### config.mk
export PLATFORM = asap7
export DESIGN_NAME = traffic_conflict_monitor_flat
export DESIGN_NICKNAME = d
export VERILOG_FILES = /design/src/rtl/traffic_conflict_monitor_if.sv /design/src/rtl/traffic_conflict_monitor.sv /design/src/flat_wrapper.sv
export SDC_FILE = /design/constraint.sdc
export NUM_CORES = 1
export LEC_CHECK = 0
export BUFFER_PORTS_ARGS = -buffer_cell BUFx2_ASAP7_75t_R
export CORE_AREA = 1 1 8.9 9.1
export CORNER = BC
export DETAILED_ROUTE_END_ITERATION = 8
export DIE_AREA = 0 0 9.9 10.1
export GPL_ROUTABILITY_DRIVEN = 0
export GPL_TIMING_DRIVEN = 0
export SLEW_MARGIN = 20
export SYNTH_ARGS = -nofsm -noshare
export SYNTH_HDL_FRONTEND = slang
export SYNTH_SLANG_ARGS = --single-unit
### constraint.sdc
# times in ps, capacitances in fF
create_clock -name clk -period 340 [get_ports clk]
set_clock_uncertainty 20 [all_clocks]
set_input_delay 102 -clock clk [delete_from_list [all_inputs] [get_ports clk]]
set_output_delay 102 -clock clk [all_outputs]
set_load 1 [all_outputs]
### src/rtl/traffic_conflict_monitor_if.sv
// Lamp-code bus between the traffic light FSM (master) and the conflict monitor (slave).
// The master drives the requested codes and clear; the slave returns lamp drive and fault status.
interface traffic_conflict_monitor_if;
    logic [2:0] ns_in;
    logic [2:0] ew_in;
    logic       clr_fault;
    logic [2:0] ns_lamp;
    logic [2:0] ew_lamp;
    logic       fault;
    logic [1:0] fault_code;

    modport master (
        output ns_in,
        output ew_in,
        output clr_fault,
        input  ns_lamp,
        input  ew_lamp,
        input  fault,
        input  fault_code
    );

    modport slave (
        input  ns_in,
        input  ew_in,
        input  clr_fault,
        output ns_lamp,
        output ew_lamp,
        output fault,
        output fault_code
    );
endinterface

### src/rtl/traffic_conflict_monitor.sv
// Safety stage between the traffic light FSM and the lamp drivers: registers lamp codes,
// detects conflicting/invalid codes and short yellows, and forces flashing red until cleared.
module traffic_conflict_monitor #(
    parameter int PERSIST     = 2,
    parameter int MIN_YELLOW  = 3,
    parameter int FLASH_HALF  = 4,
    parameter int ALLRED_HOLD = 4
) (
    input  logic                         clk,
    input  logic                         rst_n,
    traffic_conflict_monitor_if.slave    bus
);

    localparam logic [2:0] LAMP_R   = 3'b100;
    localparam logic [2:0] LAMP_Y   = 3'b010;
    localparam logic [2:0] LAMP_G   = 3'b001;
    localparam logic [2:0] LAMP_OFF = 3'b000;

    localparam logic [1:0] CODE_NONE     = 2'b00;
    localparam logic [1:0] CODE_CONFLICT = 2'b01;
    localparam logic [1:0] CODE_INVALID  = 2'b10;
    localparam logic [1:0] CODE_YELLOW   = 2'b11;

    localparam int PW = (PERSIST > 1) ? $clog2(PERSIST) : 1;
    localparam int YW = $clog2(MIN_YELLOW + 1);
    localparam int FW = $clog2(2 * FLASH_HALF);
    localparam int HW = (ALLRED_HOLD > 1) ? $clog2(ALLRED_HOLD) : 1;

    localparam logic [PW-1:0] P_LAST  = PW'(PERSIST - 1);
    localparam logic [YW-1:0] Y_MIN   = YW'(MIN_YELLOW);
    localparam logic [FW-1:0] FC_HALF = FW'(FLASH_HALF);
    localparam logic [FW-1:0] FC_LAST = FW'(2 * FLASH_HALF - 1);
    localparam logic [HW-1:0] H_LAST  = HW'(ALLRED_HOLD - 1);

    typedef enum logic [1:0] {
        ST_MON     = 2'd0,
        ST_FAULT   = 2'd1,
        ST_RECOVER = 2'd2
    } state_e;

    state_e          state_q,      state_d;
    logic [2:0]      ns_lamp_q,    ns_lamp_d;
    logic [2:0]      ew_lamp_q,    ew_lamp_d;
    logic [1:0]      fault_code_q, fault_code_d;
    logic [2:0]      ns_prev_q,    ns_prev_d;
    logic [2:0]      ew_prev_q,    ew_prev_d;
    logic [YW-1:0]   ns_ycnt_q,    ns_ycnt_d;
    logic [YW-1:0]   ew_ycnt_q,    ew_ycnt_d;
    logic [PW-1:0]   pcnt_q,       pcnt_d;
    logic [FW-1:0]   fc_q,         fc_d;
    logic [HW-1:0]   hcnt_q,       hcnt_d;

    logic ns_ok, ew_ok, invalid, conflict, bad, all_red;
    logic ns_yviol, ew_yviol, yviol;

    function automatic logic is_onehot(input logic [2:0] c);
        return (c == LAMP_R) || (c == LAMP_Y) || (c == LAMP_G);
    endfunction

    // Consecutive-yellow count, saturating at the minimum needed to leave yellow legally.
    function automatic logic [YW-1:0] ycnt_next(input logic [2:0] cur, input logic [YW-1:0] cnt);
        if (cur != LAMP_Y) begin
            return '0;
        end
        return (cnt == Y_MIN) ? cnt : cnt + YW'(1);
    endfunction

    function automatic logic yellow_viol(input logic [2:0] prev, input logic [2:0] cur,
                                         input logic [YW-1:0] cnt);
        return (cur == LAMP_R) &&
               ((prev == LAMP_G) || ((prev == LAMP_Y) && (cnt < Y_MIN)));
    endfunction

    always_ff @(posedge clk) begin
        if (!rst_n) begin
            state_q      <= ST_MON;
            ns_lamp_q    <= LAMP_R;
            ew_lamp_q    <= LAMP_R;
            fault_code_q <= CODE_NONE;
            ns_prev_q    <= LAMP_R;
            ew_prev_q    <= LAMP_R;
            ns_ycnt_q    <= '0;
            ew_ycnt_q    <= '0;
            pcnt_q       <= '0;
            fc_q         <= '0;
            hcnt_q       <= '0;
        end else begin
            state_q      <= state_d;
            ns_lamp_q    <= ns_lamp_d;
            ew_lamp_q    <= ew_lamp_d;
            fault_code_q <= fault_code_d;
            ns_prev_q    <= ns_prev_d;
            ew_prev_q    <= ew_prev_d;
            ns_ycnt_q    <= ns_ycnt_d;
            ew_ycnt_q    <= ew_ycnt_d;
            pcnt_q       <= pcnt_d;
            fc_q         <= fc_d;
            hcnt_q       <= hcnt_d;
        end
    end

    always_comb begin
        state_d      = state_q;
        ns_lamp_d    = ns_lamp_q;
        ew_lamp_d    = ew_lamp_q;
        fault_code_d = fault_code_q;
        ns_prev_d    = ns_prev_q;
        ew_prev_d    = ew_prev_q;
        ns_ycnt_d    = ns_ycnt_q;
        ew_ycnt_d    = ew_ycnt_q;
        pcnt_d       = pcnt_q;
        fc_d         = fc_q;
        hcnt_d       = hcnt_q;

        ns_ok    = is_onehot(bus.ns_in);
        ew_ok    = is_onehot(bus.ew_in);
        invalid  = !(ns_ok && ew_ok);
        conflict = ns_ok && ew_ok && (bus.ns_in != LAMP_R) && (bus.ew_in != LAMP_R);
        bad      = invalid || conflict;
        all_red  = (bus.ns_in == LAMP_R) && (bus.ew_in == LAMP_R);
        // Previous codes only ever hold one-hot values, so a red current code implies a valid pair.
        ns_yviol = yellow_viol(ns_prev_q, bus.ns_in, ns_ycnt_q);
        ew_yviol = yellow_viol(ew_prev_q, bus.ew_in, ew_ycnt_q);
        yviol    = ns_yviol || ew_yviol;

        unique case (state_q)
            ST_MON: begin
                ns_lamp_d = bad ? LAMP_R : bus.ns_in;
                ew_lamp_d = bad ? LAMP_R : bus.ew_in;
                pcnt_d    = bad ? ((pcnt_q == P_LAST) ? pcnt_q : pcnt_q + PW'(1)) : '0;
                // An invalid code leaves history untouched so a glitch cannot hide a transition.
                if (ns_ok) begin
                    ns_prev_d = bus.ns_in;
                    ns_ycnt_d = ycnt_next(bus.ns_in, ns_ycnt_q);
                end
                if (ew_ok) begin
                    ew_prev_d = bus.ew_in;
                    ew_ycnt_d = ycnt_next(bus.ew_in, ew_ycnt_q);
                end
                if ((bad && (pcnt_q == P_LAST)) || yviol) begin
                    state_d   = ST_FAULT;
                    fc_d      = '0;
                    pcnt_d    = '0;
                    ns_lamp_d = LAMP_R;
                    ew_lamp_d = LAMP_R;
                    if (conflict) begin
                        fault_code_d = CODE_CONFLICT;
                    end else if (invalid) begin
                        fault_code_d = CODE_INVALID;
                    end else begin
                        fault_code_d = CODE_YELLOW;
                    end
                end
            end

            ST_FAULT: begin
                fc_d      = (fc_q == FC_LAST) ? '0 : fc_q + FW'(1);
                ns_lamp_d = (fc_d < FC_HALF) ? LAMP_R : LAMP_OFF;
                ew_lamp_d = ns_lamp_d;
                if (bus.clr_fault && all_red) begin
                    state_d   = ST_RECOVER;
                    hcnt_d    = '0;
                    ns_lamp_d = LAMP_R;
                    ew_lamp_d = LAMP_R;
                end
            end

            ST_RECOVER: begin
                ns_lamp_d = LAMP_R;
                ew_lamp_d = LAMP_R;
                if (!all_red) begin
                    hcnt_d = '0;
                end else if (hcnt_q == H_LAST) begin
                    state_d   = ST_MON;
                    hcnt_d    = '0;
                    ns_prev_d = LAMP_R;
                    ew_prev_d = LAMP_R;
                    ns_ycnt_d = '0;
                    ew_ycnt_d = '0;
                    pcnt_d    = '0;
                end else begin
                    hcnt_d = hcnt_q + HW'(1);
                end
            end

            default: begin
                state_d   = ST_FAULT;
                fc_d      = '0;
                ns_lamp_d = LAMP_R;
                ew_lamp_d = LAMP_R;
            end
        endcase
    end

    assign bus.ns_lamp    = ns_lamp_q;
    assign bus.ew_lamp    = ew_lamp_q;
    assign bus.fault      = (state_q != ST_MON);
    assign bus.fault_code = fault_code_q;

endmodule

### src/flat_wrapper.sv
// flat-port wrapper written by rule: the top's interface ports become plain ports
module traffic_conflict_monitor_flat 
#(
    parameter int PERSIST     = 2,
    parameter int MIN_YELLOW  = 3,
    parameter int FLASH_HALF  = 4,
    parameter int ALLRED_HOLD = 4
)
  (clk, rst_n, bus_ns_in, bus_ew_in, bus_clr_fault, bus_ns_lamp, bus_ew_lamp, bus_fault, bus_fault_code);
  traffic_conflict_monitor_if bus_i ();
  input  logic clk;
  input  logic rst_n;
  input wire logic [$bits(bus_i.ns_in)-1:0] bus_ns_in;
  input wire logic [$bits(bus_i.ew_in)-1:0] bus_ew_in;
  input wire logic [$bits(bus_i.clr_fault)-1:0] bus_clr_fault;
  output wire logic [$bits(bus_i.ns_lamp)-1:0] bus_ns_lamp;
  output wire logic [$bits(bus_i.ew_lamp)-1:0] bus_ew_lamp;
  output wire logic [$bits(bus_i.fault)-1:0] bus_fault;
  output wire logic [$bits(bus_i.fault_code)-1:0] bus_fault_code;
  assign bus_i.ns_in = bus_ns_in;
  assign bus_i.ew_in = bus_ew_in;
  assign bus_i.clr_fault = bus_clr_fault;
  assign bus_ns_lamp = bus_i.ns_lamp;
  assign bus_ew_lamp = bus_i.ew_lamp;
  assign bus_fault = bus_i.fault;
  assign bus_fault_code = bus_i.fault_code;
  traffic_conflict_monitor #(.PERSIST(PERSIST), .MIN_YELLOW(MIN_YELLOW), .FLASH_HALF(FLASH_HALF), .ALLRED_HOLD(ALLRED_HOLD)) u_core (.clk(clk), .rst_n(rst_n), .bus(bus_i));
endmodule
Word level (Yosys, flattened, before mapping)
Index checks and enable logic that the tools add are counted.
- register bits: 26
- bits of input ports: 9
- output and inout bits: 9
- logic and storage cells: 131
- $add $sub $neg: 5
- magnitude comparators: 3
- equal/unequal tests: 28
- multiplexer cells: 50
- bitwise gates (word level): 1
- reduce and logical (&&, ||, !) cells: 33
- operator list (cell ; count):
    $mux 3 ; 12
    $mux 2 ; 16
    $pmux 3 s2 ; 4
    $eq 3x1->1 const B ; 4
    $eq 3x2->1 const B ; 4
    $mux 1 ; 12
    $ne 2x1->1 const B ; 6
    $ne 3x2->1 const B ; 4
    $pmux 2 s2 ; 3
    $reduce_and 4->1 ; 3
    $logic_and 1x1->1 ; 10
    $reduce_and 5->1 ; 2
    $eq 3x3->1 const B ; 3
    $logic_or 1x1->1 ; 9
    $pmux 3 s3 ; 1
    $eq 2x2->1 const B ; 4
    $add 2x1->2 const B ; 3
    $ne 3x3->1 const B ; 2
    $pmux 2 s3 ; 1
    $reduce_and 2->1 ; 3
    $reduce_bool 2->1 ; 3
    $lt 2x2->1 const B ; 2
    $add 3x1->3 const B ; 1
    $lt 3x3->1 const B ; 1
    7 further kinds ; 7

Depth between registers and ports, before layout
Gate-level depths: netlist of the first run.
- depth after elaboration: 11
- mapped depth: 7
- mapped depth without buffers: 6

Least setup slack after synthesis of the first run
No wires, ideal clock.
- path type: in2reg
- start point: in bus_ns_in[0]
- end point: reg u_core.ew_lamp_q[0], in the netlist u_core.bus.ew_lamp[0]
- library setup time: 15.4 ps
- data arrival time: 248.9 ps
- required time: 304.6 ps
- path slack: 55.7 ps
- cell stages on the path: 7
- path buffers: 2
- cell sequence: BUFx6f OR2x2 OR5x1 OA211x2 BUFx6f AOI21x1 AND4x2
- longest elaborated chain between the ends: 11
- elaborated cells on any way between the ends: 21
- classes of those cells: eq/ne: 4; mux: 4; reduce/logical: 13
- RTL lines (what ; line ; source):
    start, declared ; flat_wrapper.sv:13 ; input wire logic [$bits(bus_i.ns_in)-1:0] bus_ns_in;
    $eq 3x3->1 or $eq 3x2->1 (tied branches) ; traffic_conflict_monitor.sv:57, traffic_conflict_monitor.sv:70, traffic_conflict_monitor.sv:120 ;
    $logic_or 1x1->1 (2 in a row) ; traffic_conflict_monitor.sv:57 ; return (c == LAMP_R) || (c == LAMP_Y) || (c == LAMP_G);
    $logic_and 1x1->1 ; traffic_conflict_monitor.sv:117, traffic_conflict_monitor.sv:118 ;
    $logic_and 1x1->1 (2 in a row) ; traffic_conflict_monitor.sv:118 ; conflict = ns_ok && ew_ok && (bus.ns_in != LAMP_R) && (bus.ew_in != LAMP_R);
    $logic_or 1x1->1 ; traffic_conflict_monitor.sv:119 ; bad = invalid || conflict;
    $logic_and 1x1->1 ; traffic_conflict_monitor.sv:140 ; if ((bad && (pcnt_q == P_LAST)) || yviol) begin
    $logic_or 1x1->1 ; traffic_conflict_monitor.sv:140 ;
    $mux 3 ; traffic_conflict_monitor.sv:140 ;
    $pmux 3 s2 (*) ; traffic_conflict_monitor.sv:126 ; unique case (state_q)
    end signal, assigned ; traffic_conflict_monitor.sv:90 ; ew_lamp_q <= ew_lamp_d;
    end, declared ; traffic_conflict_monitor.sv:43 ; logic [2:0] ew_lamp_q, ew_lamp_d;
Every way passes the cells marked *; elsewhere a longest branch is shown, timed or not.
A chain may end at the register's enable or synchronous reset.

Worst setup path in the final report of the first run
- start point: reg u_core.state_q[1]
- end point: out bus_fault
- longest elaborated chain between the ends: 1
- RTL lines (what ; line ; source):
    start, declared ; traffic_conflict_monitor.sv:41 ; state_e state_q, state_d;
    start signal, assigned ; traffic_conflict_monitor.sv:88 ; state_q <= state_d;
    $reduce_bool 2->1 ; traffic_conflict_monitor.sv:197 ; assign bus.fault = (state_q != ST_MON);
    end, declared ; flat_wrapper.sv:18 ; output wire logic [$bits(bus_i.fault)-1:0] bus_fault;
No other way between the ends.

==> run metrics, run 1 <==
Flop pwr share between 50% and 60%; total CTS buffers 3; crit path capture type output port; R2R Path Start u_core.ew_prev_q[0]$_SDFFE_PN0P_; I/O Buffers 13; Fin. Hold Viols 0; Power Internal ~180 uW; hold path startpoint u_core.ew_prev_q[2]$_SDFFE_PN1P_; kind of critical path reg -> out; combinational fraction of design power between 20 and 30%; CTS H-tree depth 1; Post CTS Setup Buffer Count 0; row count 29; Max VDD drop 2020 uV; GRT overflow 0; endpoints failing setup 0; commonest non-fill, non-tap cells in the layout INVx1 (31), DFFHQNx1 (26), BUFx2 (23), OA21x2 (10), AND3x1 (10); hold slack just over 30 ps; post-synth top area share 31.6%; min-delay worst type reg -> reg; maxcap violations 0; Warnings, synthesis 1; sequential area share after synthesis between 30% and 40%; Synth async-reset ratio 0%; max_slew headroom a little under nine tenths; Worst-Skew Late Latency roughly 38 ps; clock root cell BUFx2; Synth-to-Final Area Change 12.4%; status complete, no violations; share of cells above drive strength 1 35.1%; crit-path max FO 9; Worst Tran Pin Value between 40 and 50 ps; hold_buf cts 0; Total Routing Usage GR ~6.0%; Die Area 100 um2; Clock Tree Buf Depth 2; Final min period 268 ps; fmax around 3700 MHz; final wirelength between 400 and 500 um; first-pass GRT wire length 771 um; Synth area leaders DFFHQNx1 (32%), INVx1 (5.6%), OA21x2 (4.3%), OA211x2 (3.9%), AND3x1 (3.6%); Cell Chain, Critical Path AND2x2 > INVx1 > BUFx2; Starting Density between 30% and 40%; core region area between 60 and 70 um2; fin nets ~220; PwrDens just under 10000 mW/mm2; syn_nets 203; RSZ-0062 raised after global routing no; Clk pwr share a little over a fifth; area leader, netlist DFFHQNx1; # diodes 0; routed len/inst approximately 1.7 um; HPWL Detailed 357 um; pin count of the biggest net entering global routing 15; Critical Path AT 146 ps; Top Ports 18; synth unique cells 36; number of DRC markers in iteration 0 30; Clk pin slew, worst setup/hold paths between 30 and 40 ps; synthesized area per cell roughly 0.12 um2; chip height between 10 and 15 um; Critical Path Slowest Stage Cell DFFHQNx1; TritonCTS clock tree done; Die Wd 9.90 um; Post-synth top flop DFFHQNx1; Crit. Startpoint u_core.state_q[1]$_SDFFE_PN0P_; Final ANT Viol Nets 0; Clock Sink Count 26; Pleak between 0.015 and 0.02 uW; Pre-antenna DRT Iters 4; switching pwr 82.0 uW; WP data required about 220 ps; area of the mapped netlist 24.0 um2; Pins Over Slew Limit 0; post-synthesis cell count approximately 190; Vias/cell approximately 6.6; post-route DRC violation count 0; count of cells resized by post-cts repair 0; commonest non-fill, non-tap cell in the layout INVx1; Synth Register Bits 26; via count ~1800; Crit path largest cell delay a little under 50 ps; final core occ 44.0%; crit start category flop; final setup TNS 0 ps; vias in the first global route ~1700; sw frac between 30 and 40%; Final Cycle Share approximately four fifths
[synthesized netlist by cell type, types with 8 or more instances]
master and n:
OA211x2 8, AND3x1 10, NAND2x1 9, INVx1 31
AND2x2 9, DFFHQNx1 26, OA21x2 10, AO21x1 8
[critical path, delay by kind of cell (launching register included)]
kind                   cells  cell delay, ps
flip-flops                 1              49
AND/OR/NAND/NOR            1              29
buffers and inverters      2              28
[power groups by stage]
stage / sequential, uW / combinational, uW / clock [uW]
CTS: 131 / 75.6 / 56.5
finish: 131 / 75.6 / 55.6
detailed placement: 136 / 75.5 / 0
floorplan: 135 / 63.3 / 0
global placement: 136 / 75.5 / 0
global route: 132 / 79.3 / 59.9
[through the flow]
stage / power [uW] / cell area (um2) / setup WS [ps] / std cells
after CTS: 263 / 27.0 / 72.0 / 269
final: 262 / 27.0 / 72.5 / 269
after global placement: 211 / 26.7 / 33.5 / 265
after detailed placement: 211 / 26.7 / 34.2 / 265
after global routing: 271 / 27.0 / 66.1 / 269
after floorplan: 199 / 24.0 / 55.7 / 194
[state kept, by name (all words and copies together), names as in the netlist]
register and count:
u_core.ew_prev_q 3, u_core.bus.ew_lamp 3, u_core.bus.fault_code 2, u_core.ns_ycnt_q 2, u_core.fc_q 3, u_core.ew_ycnt_q 2
u_core.ns_prev_q 3, u_core.bus.ns_lamp 3, u_core.pcnt_q 1, u_core.state_q 2, u_core.hcnt_q 2
[cell type report]
type	count	area, um2
Fill cell	326	34.3
Clock buffer	4	0.335
Multi-Input combinational cell	125	14.0
Buffer	11	1.04
Sequential cell	26	7.58
Tap cell	58	1.69
Timing Repair Buffer	13	0.948
Inverter	32	1.41
[final timing paths]
kind | end | slack (ps) | cells after the start
max | bus_fault | 72 | 3
min | u_core.ew_prev_q[2]$_SDFFE_PN1P_ | 31 | 2
max reg2reg | u_core.fc_q[1]$_SDFFE_PN0P_ | 137 | 6
min reg2reg | u_core.ew_prev_q[2]$_SDFFE_PN1P_ | 31 | 2
[cells by family after synthesis]
| group | count (synthesis) | share of synthesized area [%] |
|---|---|---|
| buf+inv | 43 | 10.2 |
| simple gates | 63 | 24.9 |
| compound gates | 58 | 30.7 |
| xor+xnor | 4 | 2.67 |
| flops | 26 | 31.6 |
[metal layers]
layer  up-vias  part of all wire, %  track usage (%)  routed length (um)
M7           -                    0                0                   0
M3          58                   48             12.0                 224
M5           0                  1.5             1.73                   7
M1         728                    -                -                   -
M2         971                   44             14.0                 208
M4           7                  6.0             1.46                  28
M6           0                    0                0                   0
Power figures use the tool's default switching activity.
==> run 2, diff against run 1 <==
==> constraint.sdc (replaced) <==
# times in ps, capacitances in fF
create_clock -name clk -period 228 [get_ports clk]
set_clock_uncertainty 20 [all_clocks]
set_input_delay 68.4 -clock clk [delete_from_list [all_inputs] [get_ports clk]]
set_output_delay 68.4 -clock clk [all_outputs]
set_load 1 [all_outputs]
==> run metrics, run 2 (synthesis results as in run 1) <==
Critical Path AT 233 ps (was 146 ps); kind of critical path in -> reg (was reg -> out); maxcap violations 0 (unchanged); Clock Sink Count 26 (unchanged); crit-path max FO 9 (unchanged); max_slew headroom 87.6% (was 86.4%); register area 7.58 um2 (unchanged); final total power 396 uW (was 262 uW); total CTS buffers 3 (unchanged); clock root cell BUFx2 (unchanged); reg2reg setup slack 24 ps (was 137 ps); final setup TNS 0 ps (unchanged); Pins Over Slew Limit 0 (unchanged); Final min period roughly 220 ps; WP data required 237 ps (was 218 ps); Vias/cell 6.57 (was 6.56); Final Cycle Share between 90% and 100%; Pre-antenna DRT Iters 3 (was 4); via count 1781 (was 1764); Die Area 100 um2 (unchanged); Final ANT Viol Nets 0 (unchanged); Total Routing Usage GR 6.20% (was 6.01%); RSZ-0062 raised after global routing no (unchanged); Die Wd 9.90 um (unchanged); core region area 61.3 um2 (unchanged); # diodes 0 (unchanged); CTS H-tree depth 1 (unchanged); hold slack 17.6 ps (was 31.1 ps); min-delay worst type in -> reg (was reg -> reg); GRT overflow 0 (unchanged); share of cells above drive strength 1 36.2% (was 35.1%); vias in the first global route 1685 (was 1681); row count 29 (unchanged); crit start category input port (was flop); Fin. Hold Viols 0 (unchanged); fillcell total 338 (was 326); Clk pin slew, worst setup/hold paths 34 ps (was 33 ps); fin nets 223 (was 221); Worst Tran Pin Value 39.7 ps (was 43.6 ps); Pleak 0.0170 uW (was 0.0163 uW); number of DRC markers in iteration 0 49 (was 30); Top Ports 18 (unchanged); crit path capture type flop (was output port); post-route insts no fill 271 (was 269); commonest non-fill, non-tap cells in the layout INVx1 (31), DFFHQNx1 (26), BUFx2 (21), OA21x2 (10), AND3x1 (10) (was INVx1 (31), DFFHQNx1 (26), BUFx2 (23), OA21x2 (10), AND3x1 (10)); fmax approximately 4500 MHz; status complete, no violations (unchanged); commonest non-fill, non-tap cell in the layout INVx1 (unchanged); fin area 27.5 um2 (was 27.0 um2); Clock Tree Buf Depth 2 (unchanged); I/O Buffers 13 (unchanged); final wirelength 480 um (was 469 um); Starting Density 39.2% (unchanged); pin count of the biggest net entering global routing 15 (unchanged); Synth-to-Final Area Change 14.6% (was 12.4%); HPWL Detailed 363 um (was 357 um); hold_buf cts 0 (unchanged); placement-stage cell area 27.0 um2 (was 26.7 um2); Worst-Skew Late Latency 38 ps (about the same); endpoints failing setup 0 (unchanged); routed len/inst 1.77 um (was 1.74 um); placed cell count 265 (unchanged); post-route DRC violation count 0 (unchanged); Max VDD drop 2650 uV (was 2020 uV); chip height 10.1 um (unchanged); PwrDens 14400 mW/mm2 (was 9730 mW/mm2); TritonCTS clock tree done (unchanged); first-pass GRT wire length 794 um (was 771 um); Multi-input gate area 14.1 um2 (was 14.0 um2)
[run 2: changes by cell type in the layout (fill, tap and decap cells not counted)]
cell,delta
BUFx12f,+2
INVx3,+1
INVx2,-1
BUFx2,-2
BUFx6f,-2
BUFx3,+4
AND2x2,-1
AND2x4,+1
OR3x2,+1
OR3x1,-1
[run 2: final timing paths]
kind / startpoint / end / depth (start not counted)
max: bus_ew_in[0] / u_core.bus.ew_lamp[1]$_SDFF_PN0_ / 6
min: bus_ns_in[0] / u_core.bus.ns_lamp[0]$_SDFF_PN0_ / 2
min reg2reg: u_core.ew_prev_q[2]$_SDFFE_PN1P_ / u_core.ew_prev_q[2]$_SDFFE_PN1P_ / 2
max reg2reg: u_core.state_q[0]$_SDFFE_PN0P_ / u_core.ns_prev_q[1]$_SDFFE_PN0P_ / 5
[run 2: through the flow]
| step | utilization [%] | setup WS [ps] |
|---|---|---|
| floorplan | - | -19.1 |
| global placement | 44.0 | -46.0 |
| detailed placement | 44.0 | -46.0 |
| CTS | 45.1 | 0.841 |
| global route | 44.9 | 0.132 |
| finish | 44.9 | 4.73 |
[run 2: what timing repair did]
item                                   CTS  global route
endpoints found under the hold margin    0             0
setup endpoints to repair                5             6
setup buffers                            3             0
gates resized for setup                  1             1
pin swaps                                0             1
[run 2: area by class of cell]
class	instances	share of cell area, %
inverters	32	5.19
repair buffers	16	4.45
multi-input cells	125	51.1
flip-flops and latches	26	27.6
plain buffers	10	4.35
well taps	58	6.15
clock buffers	4	1.22
[run 2: metal layers]
metal	wire, um	track usage, %	vias up	share of wire, %
M7	0	0	-	0
M6	0	0	0	0
M5	11	1.81	0	2.3
M4	41	1.58	10	8.5
M3	227	12.4	85	47
M2	200	14.3	954	42
M1	-	-	732	-
[run 2: worst max-delay path: stages]
cell,delay (ps)
BUFx2,17
XNOR2x2,28
OR4x2,30
OA211x2,38
AOI21x1,20
AND4x2,27
[run 2: power by group]
group | internal (uW) | switching [uW]
clock network | 28.6 | 54.8
logic | 55.2 | 60.6
registers | 188 | 7.79
total | 272 | 123
==> run 3, diff against run 2 <==
--- a/config.mk
+++ b/config.mk
@@ -5,12 +5,13 @@
 export SDC_FILE = /design/constraint.sdc
 export NUM_CORES = 1
 export LEC_CHECK = 0
+export ABC_AREA = 1
 export BUFFER_PORTS_ARGS = -buffer_cell BUFx2_ASAP7_75t_R
-export CORE_AREA = 1 1 8.9 9.1
+export CORE_AREA = 1 1 8.7 8.9
 export CORNER = BC
 export DETAILED_ROUTE_END_ITERATION = 8
-export DIE_AREA = 0 0 9.9 10.1
-export GPL_ROUTABILITY_DRIVEN = 0
+export DIE_AREA = 0 0 9.7 9.9
+export GPL_ROUTABILITY_DRIVEN = 1
 export GPL_TIMING_DRIVEN = 0
 export SLEW_MARGIN = 20
 export SYNTH_ARGS = -nofsm -noshare
==> run metrics, run 3 <==
Synth async-reset ratio 0% (unchanged); Final min period 225 ps (was 223 ps); Die Area 96.0 um2 (was 100 um2); core region area 58.0 um2 (was 61.3 um2); final wirelength 396 um (was 480 um); Final Cycle Share 98.7% (was 97.9%); RSZ-0062 raised after global routing yes (was no); crit-path max FO 6 (was 9); share of cells above drive strength 1 35.2% (was 36.2%); number of DRC markers in iteration 0 18 (was 49); post-synth top area share 33.3% (was 31.6%); Max VDD drop 3200 uV (was 2650 uV); clock root cell BUFx2 (unchanged); fin area 27.3 um2 (was 27.5 um2); synthesized area per cell 0.129 um2 (was 0.124 um2); M3 wire length 198 um (was 227 um); I/O Buffers 17 (was 13); final total power 459 uW (was 396 uW); Final ANT Viol Nets 0 (unchanged); # diodes 0 (unchanged); fmax 4440 MHz (was 4480 MHz); Starting Density 39.3% (was 39.2%); placement-stage cell area 25.7 um2 (was 27.0 um2); final setup TNS 0 ps (unchanged); Fin. Hold Viols 0 (unchanged); DR WL M4 17 um (was 41 um); fillcell total 300 (was 338); vias in the first global route 1502 (was 1685); WP data required 140 ps (was 237 ps); crit start category flop (was input port); Warnings, synthesis 1 (unchanged); Synth-to-Final Area Change 19.7% (was 14.6%); Synth area leaders DFFHQNx1 (33%), AOI21x1 (7.2%), NOR2x1 (6.9%), OAI21x1 (6.7%), NAND3x1 (5.6%) (was DFFHQNx1 (32%), INVx1 (5.6%), OA21x2 (4.3%), OA211x2 (3.9%), AND3x1 (3.6%)); routed len/inst 1.49 um (was 1.77 um); crit path capture type output port (was flop); post-route insts no fill 266 (was 271); commonest non-fill, non-tap cell in the layout DFFHQNx1 (was INVx1); Synth Register Bits 26 (unchanged); max_slew headroom 78.6% (was 87.6%); Total Routing Usage GR 5.32% (was 6.20%); final core occ 47.1% (was 44.9%); Clock Sink Count 26 (unchanged); Top Ports 18 (unchanged); min-delay worst type reg -> reg (was in -> reg); row count 28 (was 29); kind of critical path reg -> out (was in -> reg); Clk pin slew, worst setup/hold paths 31 ps (was 34 ps); post-synthesis cell count 177 (was 194); post-route DRC violation count 0 (unchanged); Pre-antenna DRT Iters 3 (unchanged); Worst Tran Pin Value 68.5 ps (was 39.7 ps); endpoints failing setup 0 (unchanged); total CTS buffers 3 (unchanged); most frequent cell after synthesis DFFHQNx1 (was INVx1); maxcap violations 0 (unchanged); TritonCTS clock tree done (unchanged); area of the mapped netlist 22.8 um2 (was 24.0 um2); PwrDens 16800 mW/mm2 (was 14400 mW/mm2); area leader, netlist DFFHQNx1 (unchanged); Post-synth top cells DFFHQNx1 (26), INVx1 (21), NOR2x1 (18), AOI21x1 (14) (was INVx1 (31), DFFHQNx1 (26), AND3x1 (10), OA21x2 (10)); sequential area share after synthesis 33.3% (was 31.6%); via count 1530 (was 1781); Pleak 0.0167 uW (was 0.0170 uW); first-pass GRT wire length 662 um (was 794 um); Die Wd 9.70 um (was 9.90 um); commonest non-fill, non-tap cells in the layout DFFHQNx1 (26), INVx1 (21), BUFx2 (21), NOR2x1 (18), AOI21x1 (14) (was INVx1 (31), DFFHQNx1 (26), BUFx2 (21), OA21x2 (10), AND3x1 (10)); Worst-Skew Late Latency 38 ps (about the same); status complete, no violations (unchanged); gpl congestion 0.492; syn_nets 186 (was 203); M2 WL 162 um (was 200 um); GRT overflow 0 (unchanged); Clock Tree Buf Depth 2 (unchanged); hold_buf cts 0 (unchanged); Vias/cell 5.75 (was 6.57); pin count of the biggest net entering global routing 14 (was 15); synth unique cells 30 (was 36); placed cell count 250 (was 265); Post-synth top flop DFFHQNx1 (unchanged); Pins Over Slew Limit 0 (unchanged); HPWL Detailed 315 um (was 363 um); fin nets 221 (was 223); chip height 9.90 um (was 10.1 um); Critical Path AT 137 ps (was 233 ps); CTS H-tree depth 1 (unchanged)
==> run 3: cell count changes in the layout (fill, tap and decap cells not counted), sizes merged, moves of 7 or more <==
cell   delta
OA211     -7
NAND3     +9
AOI21    +10
AO32      -7
NAND2     +9
AND3      -8
NOR2     +14
==> run 3: metrics by stage <==
stage,setup WS [ps],hold slack [ps]
3_3_place_gp,-33.0,15.0
4_1_cts,-3.48,16.6
5_1_grt,-1.46,18.2
6_report,2.95,16.6
2_1_floorplan,0.0884,14.0
3_5_place_dp,-33.7,15.3
==> run 3: cells by family after synthesis <==
group / Yosys count / synth area share (%)
flip-flops: 26 / 33.3
XOR/XNOR: 2 / 1.41
AND/OR/NAND/NOR: 69 / 34.2
buffers and inverters: 33 / 8.25
AO/OA/AOI/OAI: 47 / 22.9
==> run 3: routing by layer <==
layer / share of wire [%] / GRT usage, %
M5: 4.3 / 2.07
M7: 0 / 0
M3: 50 / 11.2
M4: 4.3 / 1.24
M2: 41 / 11.3
M6: 0 / 0
==> run 3: repair_timing <==
action	CTS	global route
setup buffers	4	9
endpoints found under the setup margin	5	9
resized for setup	6	0
gates cloned	0	0
pin swaps	2	2
==> run 3: path summary, 6_finish.rpt <==
path                                          from                          endpoint  slack, ps  cells after the start
setup / recovery    u_core.state_q[0]$_SDFFE_PN0P_                         bus_fault          3                      4
hold reg to reg   u_core.ns_prev_q[2]$_SDFFE_PN1P_  u_core.ns_prev_q[2]$_SDFFE_PN1P_         17                      1
setup reg to reg    u_core.state_q[1]$_SDFFE_PN0P_  u_core.ew_prev_q[1]$_SDFFE_PN0P_         19                      9
hold / removal    u_core.ns_prev_q[2]$_SDFFE_PN1P_  u_core.ns_prev_q[2]$_SDFFE_PN1P_         17                      1
==> run 3: worst max-delay path, cell delays in order, from the launching register on <==
cell      delay, ps
DFFHQNx1         42
BUFx6f           17
AND2x4           17
INVx5             8
BUFx6f           12
==> run 3: power by group <==
group / total (uW) / leakage (uW) / switching [uW] / internal (uW)
sequential: 209 / 0.00413 / 11.1 / 198
clock: 70.0 / 0.000130 / 51.8 / 18.2
combinational: 180 / 0.0124 / 99.5 / 80.4
==> run 3: layout make-up <==
class / instances / area (um2) / area share (%)
Buffer: 3 / 0.292 / 1.07
Clock buffer: 3 / 0.219 / 0.802
Inverter: 30 / 1.66 / 6.09
Multi-Input combinational cell: 118 / 13.4 / 49.1
Sequential cell: 26 / 7.58 / 27.8
Tap cell: 56 / 1.63 / 5.99
Timing Repair Buffer: 30 / 2.51 / 9.19
